**src/rtl/pmem_arbiter.sv**
```systemverilog
// Arbiter sharing one line-wide physical memory port between icache fills and dcache fills/write-backs.
// Optional macro PMEM_ARB_ROUND_ROBIN_EN swaps fixed dcache priority for alternating tie-breaks.
module pmem_arbiter #(
  parameter int ADDR_W = 32,
  parameter int LINE_W = 256
) (
  input  logic              clk,
  input  logic              rst,
  input  logic              i_pmem_read,
  input  logic [ADDR_W-1:0] i_pmem_address,
  output logic              i_pmem_resp,
  output logic [LINE_W-1:0] i_pmem_rdata,
  input  logic              d_pmem_read,
  input  logic              d_pmem_write,
  input  logic [ADDR_W-1:0] d_pmem_address,
  input  logic [LINE_W-1:0] d_pmem_wdata,
  output logic              d_pmem_resp,
  output logic [LINE_W-1:0] d_pmem_rdata,
  output logic              pmem_read,
  output logic              pmem_write,
  output logic [ADDR_W-1:0] pmem_address,
  output logic [LINE_W-1:0] pmem_wdata,
  input  logic              pmem_resp,
  input  logic [LINE_W-1:0] pmem_rdata,
  output logic [1:0]        dbg_state
);

  // Handshake: a requester holds read/write high until it sees its one-cycle
  // *_resp, then drops it; any request still high while IDLE is a new transaction.
  typedef enum logic [1:0] {
    IDLE   = 2'd0,
    I_BUSY = 2'd1,
    D_BUSY = 2'd2
  } state_e;

  state_e              state_q;
  logic                pmem_read_q;
  logic                pmem_write_q;
  logic [ADDR_W-1:0]   pmem_address_q;
  logic [LINE_W-1:0]   pmem_wdata_q;
  logic                d_req;
  logic                grant_d;

  assign d_req = d_pmem_read | d_pmem_write;

`ifdef PMEM_ARB_ROUND_ROBIN_EN
  logic last_d_q;
  // On a tie the side that did not own the previous grant wins.
  assign grant_d = d_req & (~i_pmem_read | ~last_d_q);
`else
  assign grant_d = d_req;
`endif

  always_ff @(posedge clk) begin
    if (rst) begin
      state_q        <= IDLE;
      pmem_read_q    <= 1'b0;
      pmem_write_q   <= 1'b0;
      pmem_address_q <= '0;
      pmem_wdata_q   <= '0;
`ifdef PMEM_ARB_ROUND_ROBIN_EN
      last_d_q       <= 1'b0;
`endif
    end else begin
      case (state_q)
        IDLE: begin
          if (grant_d) begin
            state_q        <= D_BUSY;
            // A simultaneous read+write is a write-back that must precede the fill.
            pmem_read_q    <= d_pmem_read & ~d_pmem_write;
            pmem_write_q   <= d_pmem_write;
            pmem_address_q <= d_pmem_address;
            pmem_wdata_q   <= d_pmem_wdata;
`ifdef PMEM_ARB_ROUND_ROBIN_EN
            last_d_q       <= 1'b1;
`endif
          end else if (i_pmem_read) begin
            state_q        <= I_BUSY;
            pmem_read_q    <= 1'b1;
            pmem_write_q   <= 1'b0;
            pmem_address_q <= i_pmem_address;
            pmem_wdata_q   <= '0;
`ifdef PMEM_ARB_ROUND_ROBIN_EN
            last_d_q       <= 1'b0;
`endif
          end
        end
        I_BUSY, D_BUSY: begin
          if (pmem_resp) begin
            state_q      <= IDLE;
            pmem_read_q  <= 1'b0;
            pmem_write_q <= 1'b0;
          end
        end
        default: begin
          state_q      <= IDLE;
          pmem_read_q  <= 1'b0;
          pmem_write_q <= 1'b0;
        end
      endcase
    end
  end

  assign pmem_read    = pmem_read_q;
  assign pmem_write   = pmem_write_q;
  assign pmem_address = pmem_address_q;
  assign pmem_wdata   = pmem_wdata_q;

  // Responses are forwarded in the memory's own resp cycle, only to the owner.
  assign i_pmem_resp  = (state_q == I_BUSY) & pmem_resp;
  assign d_pmem_resp  = (state_q == D_BUSY) & pmem_resp;
  assign i_pmem_rdata = pmem_rdata;
  assign d_pmem_rdata = pmem_rdata;
  assign dbg_state    = state_q;

endmodule
```
**config.mk**
```make
export PLATFORM = ihp-sg13g2
export DESIGN_NAME = pmem_arbiter
export DESIGN_NICKNAME = d
export VERILOG_FILES = /design/src/rtl/pmem_arbiter.sv
export SDC_FILE = /design/constraint.sdc
export NUM_CORES = 1
export LEC_CHECK = 0
export ABC_AREA = 1
export ABC_CLOCK_PERIOD_IN_PS = 900
export BUFFER_PORTS_ARGS = -buffer_cell sg13g2_buf_4
export CAP_MARGIN = 20
export CORE_AREA = 24 24 444 447
export DETAILED_ROUTE_END_ITERATION = 10
export DIE_AREA = 0 0 468 471
export GPL_ROUTABILITY_DRIVEN = 0
export SLEW_MARGIN = 20
export SYNTH_ARGS = -nofsm -noshare
export SYNTH_HDL_FRONTEND = slang
export SYNTH_SLANG_ARGS = --single-unit
```
**constraint.sdc**
```tcl
create_clock -name clk -period 0.9 [get_ports clk]
set_input_delay 0.045 -clock clk [delete_from_list [all_inputs] [get_ports clk]]
set_output_delay 0.045 -clock clk [all_outputs]
set_load 0.02 [all_outputs]
```
# After elaboration in Yosys (flattened, before gate mapping)
# Index checks and enable logic that the tools add are counted.
dict set report totals {
  wordCells 34
  mem_bits_ro 0
  latchBits 0
  ff_bits 292
  ram_bits 0
  memories 0
}
dict set report op_classes {
  n_mux 15
  addsub 0
  n_lt_le_gt_ge 0
  n_mul 0
  n_reduce_logical 5
  n_div 0
  eq_ne 4
  n_bitwise 5
  shift 0
}
# op n
set ops {}
lappend ops {{$mux W256} 2}
lappend ops {{$mux W32} 2}
lappend ops {{$mux W2} 3}
lappend ops {{$mux W1} 5}
lappend ops {{$pmux W1 S2} 2}
lappend ops {{$pmux W2 S2} 1}
lappend ops {{$reduce_and A2 Y1} 2}
lappend ops {{$and A1 B1 Y1} 3}
lappend ops {{$ne A3 B3 Y1 const B} 1}
lappend ops {{$eq A2 B1 Y1 const B} 1}
lappend ops {{$eq A2 B2 Y1 const B} 1}
lappend ops {{$logic_not A2 Y1} 1}
lappend ops {{$ne A2 B2 Y1 const B} 1}
lappend ops {{$reduce_bool A2 Y1} 1}
lappend ops {{$reduce_or A2 Y1} 1}
lappend ops {{$not A1 Y1} 1}
lappend ops {{$or A1 B1 Y1} 1}

# Logic depth before layout (Yosys ltp)
# Gate-level depths: netlist (run 1).
dict set report logic_depth {
  word_depth 4
  depth_mapped 8
  ltp_nobuf 6
}

# Worst setup path before layout (run 1)
# OpenSTA, ideal clock, no wires.
dict set report synth_timing {
  path_type {flip-flop to flip-flop}
  start {reg state_q[1], in the netlist dbg_state[1]}
  end {reg pmem_wdata_q[143], in the netlist pmem_wdata[143]}
  arrival_time_ns 0.856
  synth_period_minus_slack_ns 0.982
  setup_slack_ns -0.082
  t_required_ns 0.774
  setup_ns 0.126
  stages_incl_launch_ff 9
  path_cell_list {dfrbpq_1 nor2_2 inv_2 a21oi_2 inv_4 buf_16 buf_8 nand2_1 a21oi_1}
}
dict set report synth_via {
  elab_chain_len 2
}
# item line_no
set synth_lines {}
lappend synth_lines {{from (decl)} 36} ;# state_e state_q;
lappend synth_lines {{from (signal assigned)} 56} ;# state_q <= IDLE;
lappend synth_lines {{from (signal assigned)} 68} ;# state_q <= D_BUSY;
lappend synth_lines {{from (signal assigned)} 78} ;# state_q <= I_BUSY;
lappend synth_lines {{$logic_not A2 Y1} 65} ;# case (state_q)
lappend synth_lines {{$reduce_and A2 Y1 (no line)} n/a}
lappend synth_lines {{to (signal assigned)} 73} ;# pmem_wdata_q <= d_pmem_wdata;
lappend synth_lines {{to (decl)} 40} ;# logic [LINE_W-1:0] pmem_wdata_q;
# No other way between the ends.
# A chain may end at the register's enable or synchronous reset.

# Worst setup path in the final report (run 1)
dict set report layout_timing {
  start {reg state_q[0], in the netlist dbg_state[0]}
  end {reg pmem_wdata_q[176], in the netlist pmem_wdata[176]}
}
# The elaborated chain is that of the path after synthesis.

==> metrics.txt, run 1 <==
Cells after DPL=2,381; depth of the CTS H-tree=3; final core utilization=a little over a quarter; kind of critical path=reg -> reg; Hold Path Class=in -> reg; CP bufs+invs=5; slowest CP cell=dfrbpq_2; outcome=finished, violations left; initial antenna violation count=6; top cell type's share of synthesized area=52.18%; Crit path max-delay family=buffers and inverters; area leader, netlist=dfrbpq_1; Crit Reg-Reg Endpoint=pmem_wdata[176]$_SDFFE_PP0P_; CP Launch Point=dbg_state[0]$_SDFFE_PP0P_; Cell Area, Synth=27,420 um^2; FP Rows=around 110; Initial DRC Count=around 860; post-synthesis sequential area ratio=approximately 52%; Clock Path Buffers=3; tap cells=0; drt first pass iters=4; largest net degree at the start of global routing=9; Critical Path Sink=pmem_wdata[176]$_SDFFE_PP0P_; worst r2r src=dbg_state[0]$_SDFFE_PP0P_; Unique masters post-synth=21; IO Pins=between 1,000 and 1,500; Seq. cell area=14,310 um^2; Crit. End Element=flop; clk_skew=0.01149 ns; overall power=43.80 mW; Post-route DRC=0; CP most frequent cell=buf_8; total CTS buffers=46; Metal3 Track Usage GR=between 10% and 20%; FMAX=877.0 MHz; port bufs=619; Routed WL per cell=51.94 um; CTS tree=done; Synth area leaders=dfrbpq_1 52%, buf_1 14%, nand2_1 14%; antenna cell count=0; Final Hold Fails=0; Final Non-Filler Cells=roughly 2,700; Syn. warnings=1; Final Setup Violations=just under 300; syn avg cell area=roughly 15 um^2; Reg clk slew, reported paths=about 0.030 ns; Post-DRT Antenna Nets=0; Mapped Cells=about 1,800; fin crit share=126.7%; pre-CTS WS=-0.3868 ns; core box area=176,200 um^2; fin worst setup slack=-0.2402 ns; RSZ-0062 raised after global routing=yes; # clock sinks=between 200 and 300; Slew @ Worst Pin=~0.32 ns; Via Count=roughly 15,000; vias per cell=about 5.6; pwr dens=911.8 nW/um^2; crit-path cells=nor2_2 -> inv_2 -> nor2_2 -> buf_8 -> buf_16 -> buf_8 -> buf_8 -> nand2_1 -> a21oi_2; Starting Density=15.56%; Metal4 Resource Use GR=under 10%; GRT Max-Usage Layer=Metal2; Die X=about 470 um; gr usage total=7.865%; worst-skew pair later-pin latency=0.29 ns; GRT Metal2 Usage=between 10% and 20%; pins over their fanout limit=0; Reg2Reg Depth=9; share of layout cells above drive strength 1=approximately half; Tmin final=around 1.1 ns; Peak VDD IR=~0.018 V; Final Slew Violations=0; Largest stage delay, worst path=0.18 ns; static leakage=around 8600 nW; failing checks=negative setup slack; area of the multi-input gates=around 9400 um^2; CP Depth=9; Die Height=471 um; Crit Path Max Fanout=6; fillers=~11,000; synthesized flop and latch total=292; Area Overhead vs Synth=75.24%; first-pass GRT wire length=roughly 180,000 um; grt ovf=0; DIE AREA=220,400 um^2; vias in the first global route=about 16,000; maxcap violations=0; fin nets=3,328; R2R setup slack=-0.24 ns; CP Data Required Time=1.04 ns; relative slew slack=87.33%; Critical Path AT=between 1 and 1.5 ns; type of origin of the critical path=flop; Root Buffer=buf_16; HPWL Detailed=~110,000 um; routed wire length=~140,000 um
-- placed cells by master, fill, tap and decap left out, drive strengths merged --
cell and n:
nor2b 33, dfrbpq 292, a21oi 322, nand2b 1, inv 13, o21ai 33
buf 945, xor2 1, tiehi 292, dlygate4sd3 283, nand2 520, nor2 10
nand3 4
-- synthesized netlist by cell type, drive strengths merged --
cell type and count:
nand2b 1, nand2 520, inv 12, tiehi 1, buf 616, nor2b 33
xor2 1, nor2 10, dfrbpq 292, nand3 4, o21ai 33, a21oi 322
-- per-stage QoR --
step                setup TNS (ns)  cell area, um^2  hold slack [ns]
detailed placement          -58.19            36010          0.09011
CTS                         -48.27            45570         0.001085
floorplan                   -6.768            29680           0.1547
global placement            -58.57            36000          0.09011
finish                      -45.62            48040          0.05157
global route                -68.39            48040         0.004731
-- report_power, final --
| part | internal (mW) | switching (mW) |
|---|---|---|
| sequential | 19.2 | 0.594 |
| clock | 8.01 | 4.40 |
| combinational | 6.54 | 5.04 |
-- sequential cells by signal (all words and copies together), names as in the netlist --
| name | flops |
|---|---|
| pmem_read | 1 |
| pmem_address | 32 |
| dbg_state | 2 |
| pmem_write | 1 |
| pmem_wdata | 256 |
-- cell type report --
type / count / area share [%]
Clock buffer: 50 / 4.676
Tie cell: 292 / 4.411
Timing Repair Buffer: 1178 / 41.39
Clock inverter: 1 / 0.01133
Multi-Input combinational cell: 924 / 19.53
Sequential cell: 292 / 29.78
Inverter: 12 / 0.2002
-- worst min-delay path by stage --
stage	slack (ns)	start	depth (start not counted)	to
6_report	0.05	pmem_resp	4	dbg_state[1]$_SDFFE_PP0P_
3_5_place_dp	0.09	pmem_rdata[187]	0	i_pmem_rdata[187]
4_1_cts	0.001	i_pmem_address[30]	4	pmem_address[30]$_SDFFE_PP0P_
5_1_grt	0.005	d_pmem_wdata[223]	4	pmem_wdata[223]$_SDFFE_PP0P_
3_3_place_gp	0.09	pmem_rdata[187]	0	i_pmem_rdata[187]
2_1_floorplan	0.15	d_pmem_wdata[100]	2	pmem_wdata[100]$_SDFFE_PP0P_
-- worst min-delay path, cell delays in order --
cell	delay, ns
buf_4	0.07
inv_1	0.06
nand3_1	0.06
a21oi_1	0.06
-- what timing repair did --
item | CTS | global route
gates resized for setup | 342 | 336
hold buffers | 281 | 2
endpoints found under the hold margin | 269 | 2
setup buffers | 29 | 9
setup endpoints to repair | 293 | 296
pin swaps | 91 | 115
gates cloned | 0 | 0
-- cell families (layout without fill, tap and decap cells) --
family / Yosys count / after routing / synth area share [%]
and+or+nand+nor: 568 / 568 / 15.43
other: 1 / 292 / 0.02647
buffers and inverters: 628 / 1241 / 20.54
DFF: 292 / 292 / 52.18
xor gates and xnor gates: 1 / 1 / 0.05295
AOI/OAI and AO/OA: 355 / 355 / 11.77
-- per-layer routing --
layer   part of all wire [%]  vias to the layer above  routed length [um]
Metal1                     -                     7140                   -
Metal2                    48                     7426               67900
Metal3                    43                      723               60900
Metal4                   7.9                       79               11310
Metal5                   1.9                        -                2675
Note: power is estimated with default switching activity, not from simulation.
==> run 2: changes to the inputs <==
MAX_ROUTING_LAYER = Metal4   (was not set)
TNS_END_PERCENT = 10   (was not set)
==> run 2 against run 1 <==
Against the previous run:
- the flow still finishes with violations (negative setup slack)
- core utilization down 1.7 points
- critical path depth is 1 higher
- sequential cell count unchanged
- clock skew is 0.014 ns higher
- critical endpoint is now pmem_wdata[88]$_SDFFE_PP0P_
- largest cell class unchanged
==> metrics.txt, run 2 (same netlist as run 1, synthesis figures left out) <==
CTS tree=done; Metal4 wire len=5423 um (-52%); Final Hold Fails=0 (unchanged); initial antenna violation count=13 (+7); worst-skew pair later-pin latency=0.30 ns (about the same); max reg flops=256 (unchanged); grt ovf=0 (unchanged); Starting Density=15.56% (unchanged); failing checks=negative setup slack; Crit. End Element=flop; share of layout cells above drive strength 1=36.78% (-12 points); Final Non-Filler Cells=2,732 (-0.62%); tap cells=0 (unchanged); Peak VDD IR=0.01770 V (-1.0%); final core utilization=25.59% (-1.7 points); vias in the first global route=16,081 (-0.86%); IO Pins=1,388 (unchanged); kind of critical path=reg -> reg; Cells after DPL=2,371 (-0.42%); Crit Path Max Fanout=8 (+2); outcome=finished, violations left; Final Slew Violations=0 (unchanged); static leakage=8674 nW (+1.2%); Post-route DRC=0 (unchanged); Die X=468 um (unchanged); FMAX=869.4 MHz (-0.87%); fin crit share=127.8% (+1.1 points); Gate power share=23.2% (-3.2 points); clk_skew=0.02542 ns (+0.01393 ns); Hold Path Class=in -> reg; crit-path cells=nor2_2 -> inv_2 -> nor2_2 -> buf_8 -> buf_8 -> buf_8 -> buf_8 -> buf_8 -> nand2_1 -> a21oi_1; Reg power frac=47.3% (+2.1 points); RSZ-0062 raised after global routing=yes; Clock power frac=29.5% (+1.2 points); HPWL Detailed=117,300 um (+2.0%); depth of the CTS H-tree=3 (unchanged); fin nets=3,299 (-0.87%); Post-DP Area=35,860 um^2 (-0.39%); Pint=32.50 mW (-3.7%); Post-DRT Antenna Nets=0 (unchanged); Die Height=471 um (unchanged); Critical Path AT=1.32 ns (+0.04 ns); slowest CP cell=dfrbpq_2; Via Count=14,908 (-3.0%); Area Overhead vs Synth=64.51%; most common cell after layout, fill and taps aside=buf_4; # clock sinks=292 (unchanged); core box area=176,200 um^2 (unchanged); Metal2 Wirelength=60,670 um (-11%); drt first pass iters=4 (unchanged); Final Setup Violations=291 (-0.68%); Tmin final=1.150 ns (+0.009986 ns); Routed WL per cell=51.83 um (-0.22%); vias per cell=5.457 (-2.4%); Metal3 WL post-DR=75,490 um (+24%); port bufs=619 (unchanged); total CTS buffers=46 (unchanged); pins over their fanout limit=0 (unchanged); maxcap violations=0 (unchanged); first-pass GRT wire length=181,400 um (+1.5%); switching share of power=22.37% (-0.53 points); overall power=41.88 mW (-4.4%); largest net degree at the start of global routing=9 (unchanged); most frequent cells in the layout=627 x buf_4, 440 x nand2_1, 292 x tiehi; Slew @ Worst Pin=0.2110 ns (-0.1067 ns); CP most frequent cell=buf_8; gr usage total=11.04% (+3.2 points); type of origin of the critical path=flop; pwr dens=928.5 nW/um^2 (+1.8%); Root Buffer=buf_16; Final Cell Area=45,100 um^2 (-6.1%); relative slew slack=91.59% (+4.3 points); Largest stage delay, worst path=0.18 ns (about the same); fin worst setup slack=-0.2502 ns (-0.009986 ns); DIE AREA=220,400 um^2 (unchanged); CP Data Required Time=1.07 ns (+0.03 ns); Initial DRC Count=692 (-20%); Switching Power=9.367 mW (-6.6%); FP Rows=111 (unchanged); routed wire length=141,600 um (-0.84%); Reg clk slew, reported paths=0.03 ns (about the same); Clock Path Buffers=3 (unchanged)
-- run 2: changes by cell type in the layout (fill, tap and decap cells not counted), moves of 16 or more --
cell / change
a21oi_1: +101
a21oi_2: -101
buf_16: -44
buf_8: +16
nand2_1: +210
nand2_2: -210
-- run 2: layout make-up --
cell class / count / area, um^2
diodes: 13 / 70.76
clock buffers: 49 / 2223
clock inverters: 1 / 10.89
fillers: 11726 / 131100
inverters: 12 / 97.98
multi-input cells: 924 / 8065
flip-flops and latches: 292 / 14320
tie cells: 292 / 2119
repair buffers: 1149 / 18190
-- run 2: repair_timing --
item | 4_1_cts | 5_1_grt
hold buffers | 281 | 1
pin swaps | 5 | 43
setup buffers | 9 | 11
endpoints found under the hold margin | 268 | 2
gates resized for setup | 99 | 195
setup endpoints to repair | 293 | 304
-- run 2: routing by layer --
metal   part of all wire [%]  GRT usage [%]
Metal2                    43          15.57
Metal3                    53          15.54
Metal4                   3.8         0.8808
Metal5                     0              -
-- run 2: critical path, delay by kind of cell (launching register included) --
family	cells	cell delay, ns
buffers and inverters	6	0.51
flip-flops	1	0.18
AND/OR/NAND/NOR	3	0.26
AO/OA/AOI/OAI	1	0.08
-- run 2: metrics by stage --
stage | setup WS, ns | setup TNS (ns) | hold WS [ns]
floorplan | -0.02922 | -6.380 | 0.1594
global placement | -0.3021 | -59.63 | 0.09011
detailed placement | -0.2999 | -61.64 | 0.09011
CTS | -0.2225 | -51.65 | 0.005048
global route | -0.2775 | -46.95 | 0.002718
finish | -0.2502 | -45.21 | 0.06481
-- run 2: final timing paths --
check | to | startpoint | cells past startpoint | slack (ns)
max | pmem_wdata[88]$_SDFFE_PP0P_ | dbg_state[1]$_SDFFE_PP0P_ | 10 | -0.25
min | pmem_address[27]$_SDFFE_PP0P_ | i_pmem_address[27] | 4 | 0.06
max reg2reg | pmem_wdata[88]$_SDFFE_PP0P_ | dbg_state[1]$_SDFFE_PP0P_ | 10 | -0.25
min reg2reg | pmem_wdata[222]$_SDFFE_PP0P_ | pmem_wdata[222]$_SDFFE_PP0P_ | 2 | 0.30
-- run 2: power groups by stage --
stage	combinational, mW	sequential (mW)	clock (mW)
2_1_floorplan	3.91	20.4	0
3_3_place_gp	7.22	19.9	0
3_5_place_dp	7.26	19.9	0
4_1_cts	8.89	19.8	12.6
5_1_grt	10.4	19.9	13.1
6_report	9.72	19.8	12.4
==> run 3: changes to the inputs <==
PLACE_DENSITY = 0.49   (was not set)
SLEW_MARGIN = not set   (was 20)
==> run 3 against run 2 <==
Against the previous run:
- the run still ends with negative setup slack unresolved
- clock skew fell by 0.010 ns
- final area hardly changed
- combinational power down 2.7%
- worst setup slack improved by 0.054 ns
- sequential power about the same
- core utilization about the same
- non-clock buffer count increased by 36
- wire length down 8.2%
- largest cell class unchanged
- highest routed layer unchanged
==> metrics.txt, run 3 (same netlist as run 1, synthesis figures left out) <==
R2R setup slack=-0.20 ns (+0.05 ns); crit-path cells=nor2_2 -> inv_2 -> buf_4 -> a21oi_2 -> inv_4 -> buf_16 -> buf_8 -> buf_2 -> nand2_1 -> a21oi_1; kind of critical path=reg -> reg; FP Rows=111 (unchanged); worst-skew pair later-pin latency=0.29 ns (about the same); CP Data Required Time=1.05 ns (-0.02 ns); RSZ-0062 raised after global routing=yes; Reg power frac=47.4% (about the same); Gate power share=22.7% (-0.5 points); total CTS buffers=46 (unchanged); max reg flops=256 (unchanged); final core utilization=25.59% (about the same); Die X=468 um (unchanged); Area Overhead vs Synth=64.46% (about the same); # clock sinks=292 (unchanged); Switching Power=9.197 mW (-1.8%); gr usage total=10.18% (-0.86 points); Crit. End Element=flop; area of the multi-input gates=7903 um^2 (-2.0%); antenna cell count=0 (-13); slowest CP cell=dfrbpq_2; routed wire length=130,000 um (-8.2%); Tmin final=1.097 ns (-0.05353 ns); Final Setup Violations=293 (+0.69%); Final Hold Fails=0 (unchanged); most frequent cells in the layout=645 x buf_4, 465 x nand2_1, 303 x dlygate4sd3_1; tap cells=0 (unchanged); core box area=176,200 um^2 (unchanged); fin nets=3,335 (+1.1%); fin crit share=121.9% (-5.9 points); fin worst setup slack=-0.1967 ns (+0.05353 ns); port bufs=619 (unchanged); Starting Density=15.56% (unchanged); FMAX=911.8 MHz (+4.9%); Crit path max-delay family=buffers and inverters; grt ovf=0 (unchanged); CP bufs+invs=6 (unchanged); Die Height=471 um (unchanged); pwr dens=924.6 nW/um^2 (-0.42%); largest net degree at the start of global routing=9 (unchanged); Post-DRT Antenna Nets=0 (unchanged); Reg2Reg Depth=10 (unchanged); CTS tree=done; Hold Path Class=in -> reg; Clock Path Buffers=3 (unchanged); Metal4 wire len=4786 um (-12%); vias per cell=5.146 (-5.7%); Peak VDD IR=0.02711 V (+53%); static leakage=8625 nW (-0.56%); overall power=41.69 mW (-0.45%); share of layout cells above drive strength 1=34.76% (-2.0 points); Metal2 Wirelength=59,360 um (-2.2%); depth of the CTS H-tree=3 (unchanged); CP Depth=10 (unchanged); relative slew slack=91.32% (-0.26 points); Final Slew Violations=0 (unchanged); switching share of power=22.06% (-0.31 points); Routed WL per cell=47.17 um (-9.0%); Critical Path AT=1.25 ns (-0.07 ns); Clock power frac=29.9% (+0.4 points); HPWL Detailed=109,600 um (-6.6%); Metal3 Track Usage GR=13.67% (-1.9 points); Via Count=14,183 (-4.9%); Crit Path Max Fanout=8 (unchanged); Metal3 WL post-DR=65,850 um (-13%); CP Launch Point=dbg_state[1]$_SDFFE_PP0P_; Slew @ Worst Pin=0.2176 ns (+0.006567 ns); Metal4 Resource Use GR=1.113% (+0.23 points); Seq. cell area=14,310 um^2 (-0.10%); clk_skew=0.01546 ns (-0.009953 ns); DIE AREA=220,400 um^2 (unchanged); fillers=11,966 (+2.0%); pins over their fanout limit=0 (unchanged); vias in the first global route=15,741 (-2.1%); Root Buffer=buf_16; initial antenna violation count=0 (-13); Post-route DRC=0 (unchanged); worst r2r src=dbg_state[1]$_SDFFE_PP0P_; Pint=32.48 mW (about the same); Critical Path Sink=pmem_wdata[18]$_SDFFE_PP0P_; Largest stage delay, worst path=0.18 ns (about the same); most common cell after layout, fill and taps aside=buf_4; Reg clk slew, reported paths=0.03 ns (about the same); outcome=finished, violations left; failing checks=negative setup slack; Initial DRC Count=493 (-29%); Crit Reg-Reg Endpoint=pmem_wdata[18]$_SDFFE_PP0P_; IO Pins=1,388 (unchanged); maxcap violations=0 (unchanged); drt first pass iters=4 (unchanged); type of origin of the critical path=flop; GRT Metal2 Usage=14.88% (-0.69 points); first-pass GRT wire length=169,200 um (-6.8%); GRT Max-Usage Layer=Metal2
## run 3: worst reg2reg max path: cells and delay by family, from the launching register on
family	cells	stage delay (ns)
buffers and inverters	6	0.48
flip-flops	1	0.18
AO/OA/AOI/OAI	2	0.18
AND/OR/NAND/NOR	2	0.10
## run 3: power groups by stage
stage | combinational [mW] | sequential (mW) | clock [mW]
finish | 9.46 | 19.8 | 12.4
global route | 10.2 | 19.9 | 13.3
CTS | 9.10 | 19.8 | 12.8
detailed placement | 7.66 | 19.9 | 0
global placement | 7.67 | 19.9 | 0
floorplan | 3.91 | 20.4 | 0
## run 3: worst min path at each step
stage                        from                             to  slack, ns  cells after the start
2_1_floorplan   d_pmem_wdata[135]   pmem_wdata[135]$_SDFFE_PP0P_       0.16                      2
3_3_place_gp       pmem_rdata[43]               d_pmem_rdata[43]       0.09                      0
3_5_place_dp       pmem_rdata[43]               d_pmem_rdata[43]       0.09                      0
4_1_cts        i_pmem_address[17]  pmem_address[17]$_SDFFE_PP0P_      0.001                      3
5_1_grt        i_pmem_address[17]  pmem_address[17]$_SDFFE_PP0P_      0.002                      3
6_report       i_pmem_address[17]  pmem_address[17]$_SDFFE_PP0P_       0.05                      3
## run 3: per-stage QoR
step	cell area (um^2)	hold slack [ns]	instances	worst slack, ns	TNS (ns)
2_1_floorplan	29560	0.1594	2136	-0.02922	-6.380
3_3_place_gp	36310	0.09011	2385	-0.2563	-57.65
3_5_place_dp	36320	0.09011	2387	-0.3446	-54.70
4_1_cts	44170	0.0009748	2750	-0.2521	-61.32
5_1_grt	45090	0.001809	2756	-0.3434	-86.15
6_report	45090	0.04975	2756	-0.1967	-44.61
## run 3: cell type report
cell class / count / area share, %
Clock inverter: 1 / 0.01207
Inverter: 12 / 0.1610
Clock buffer: 50 / 4.982
Tie cell: 292 / 4.700
Timing Repair Buffer: 1185 / 40.88
Multi-Input combinational cell: 924 / 17.53
Sequential cell: 292 / 31.73
## run 3: timing repair
| action | CTS | global route |
|---|---|---|
| pin swaps | 10 | 18 |
| resized for setup | 74 | 125 |
| hold buffers | 302 | 1 |
| hold endpoints to repair | 282 | 1 |
| setup buffers | 10 | 5 |
| endpoints found under the setup margin | 294 | 295 |
## run 3: routing by layer
layer | up-vias | share of wire [%]
Metal1 | 7145 | -
Metal2 | 6701 | 46
Metal3 | 337 | 51
Metal4 | 0 | 3.7
Metal5 | - | 0
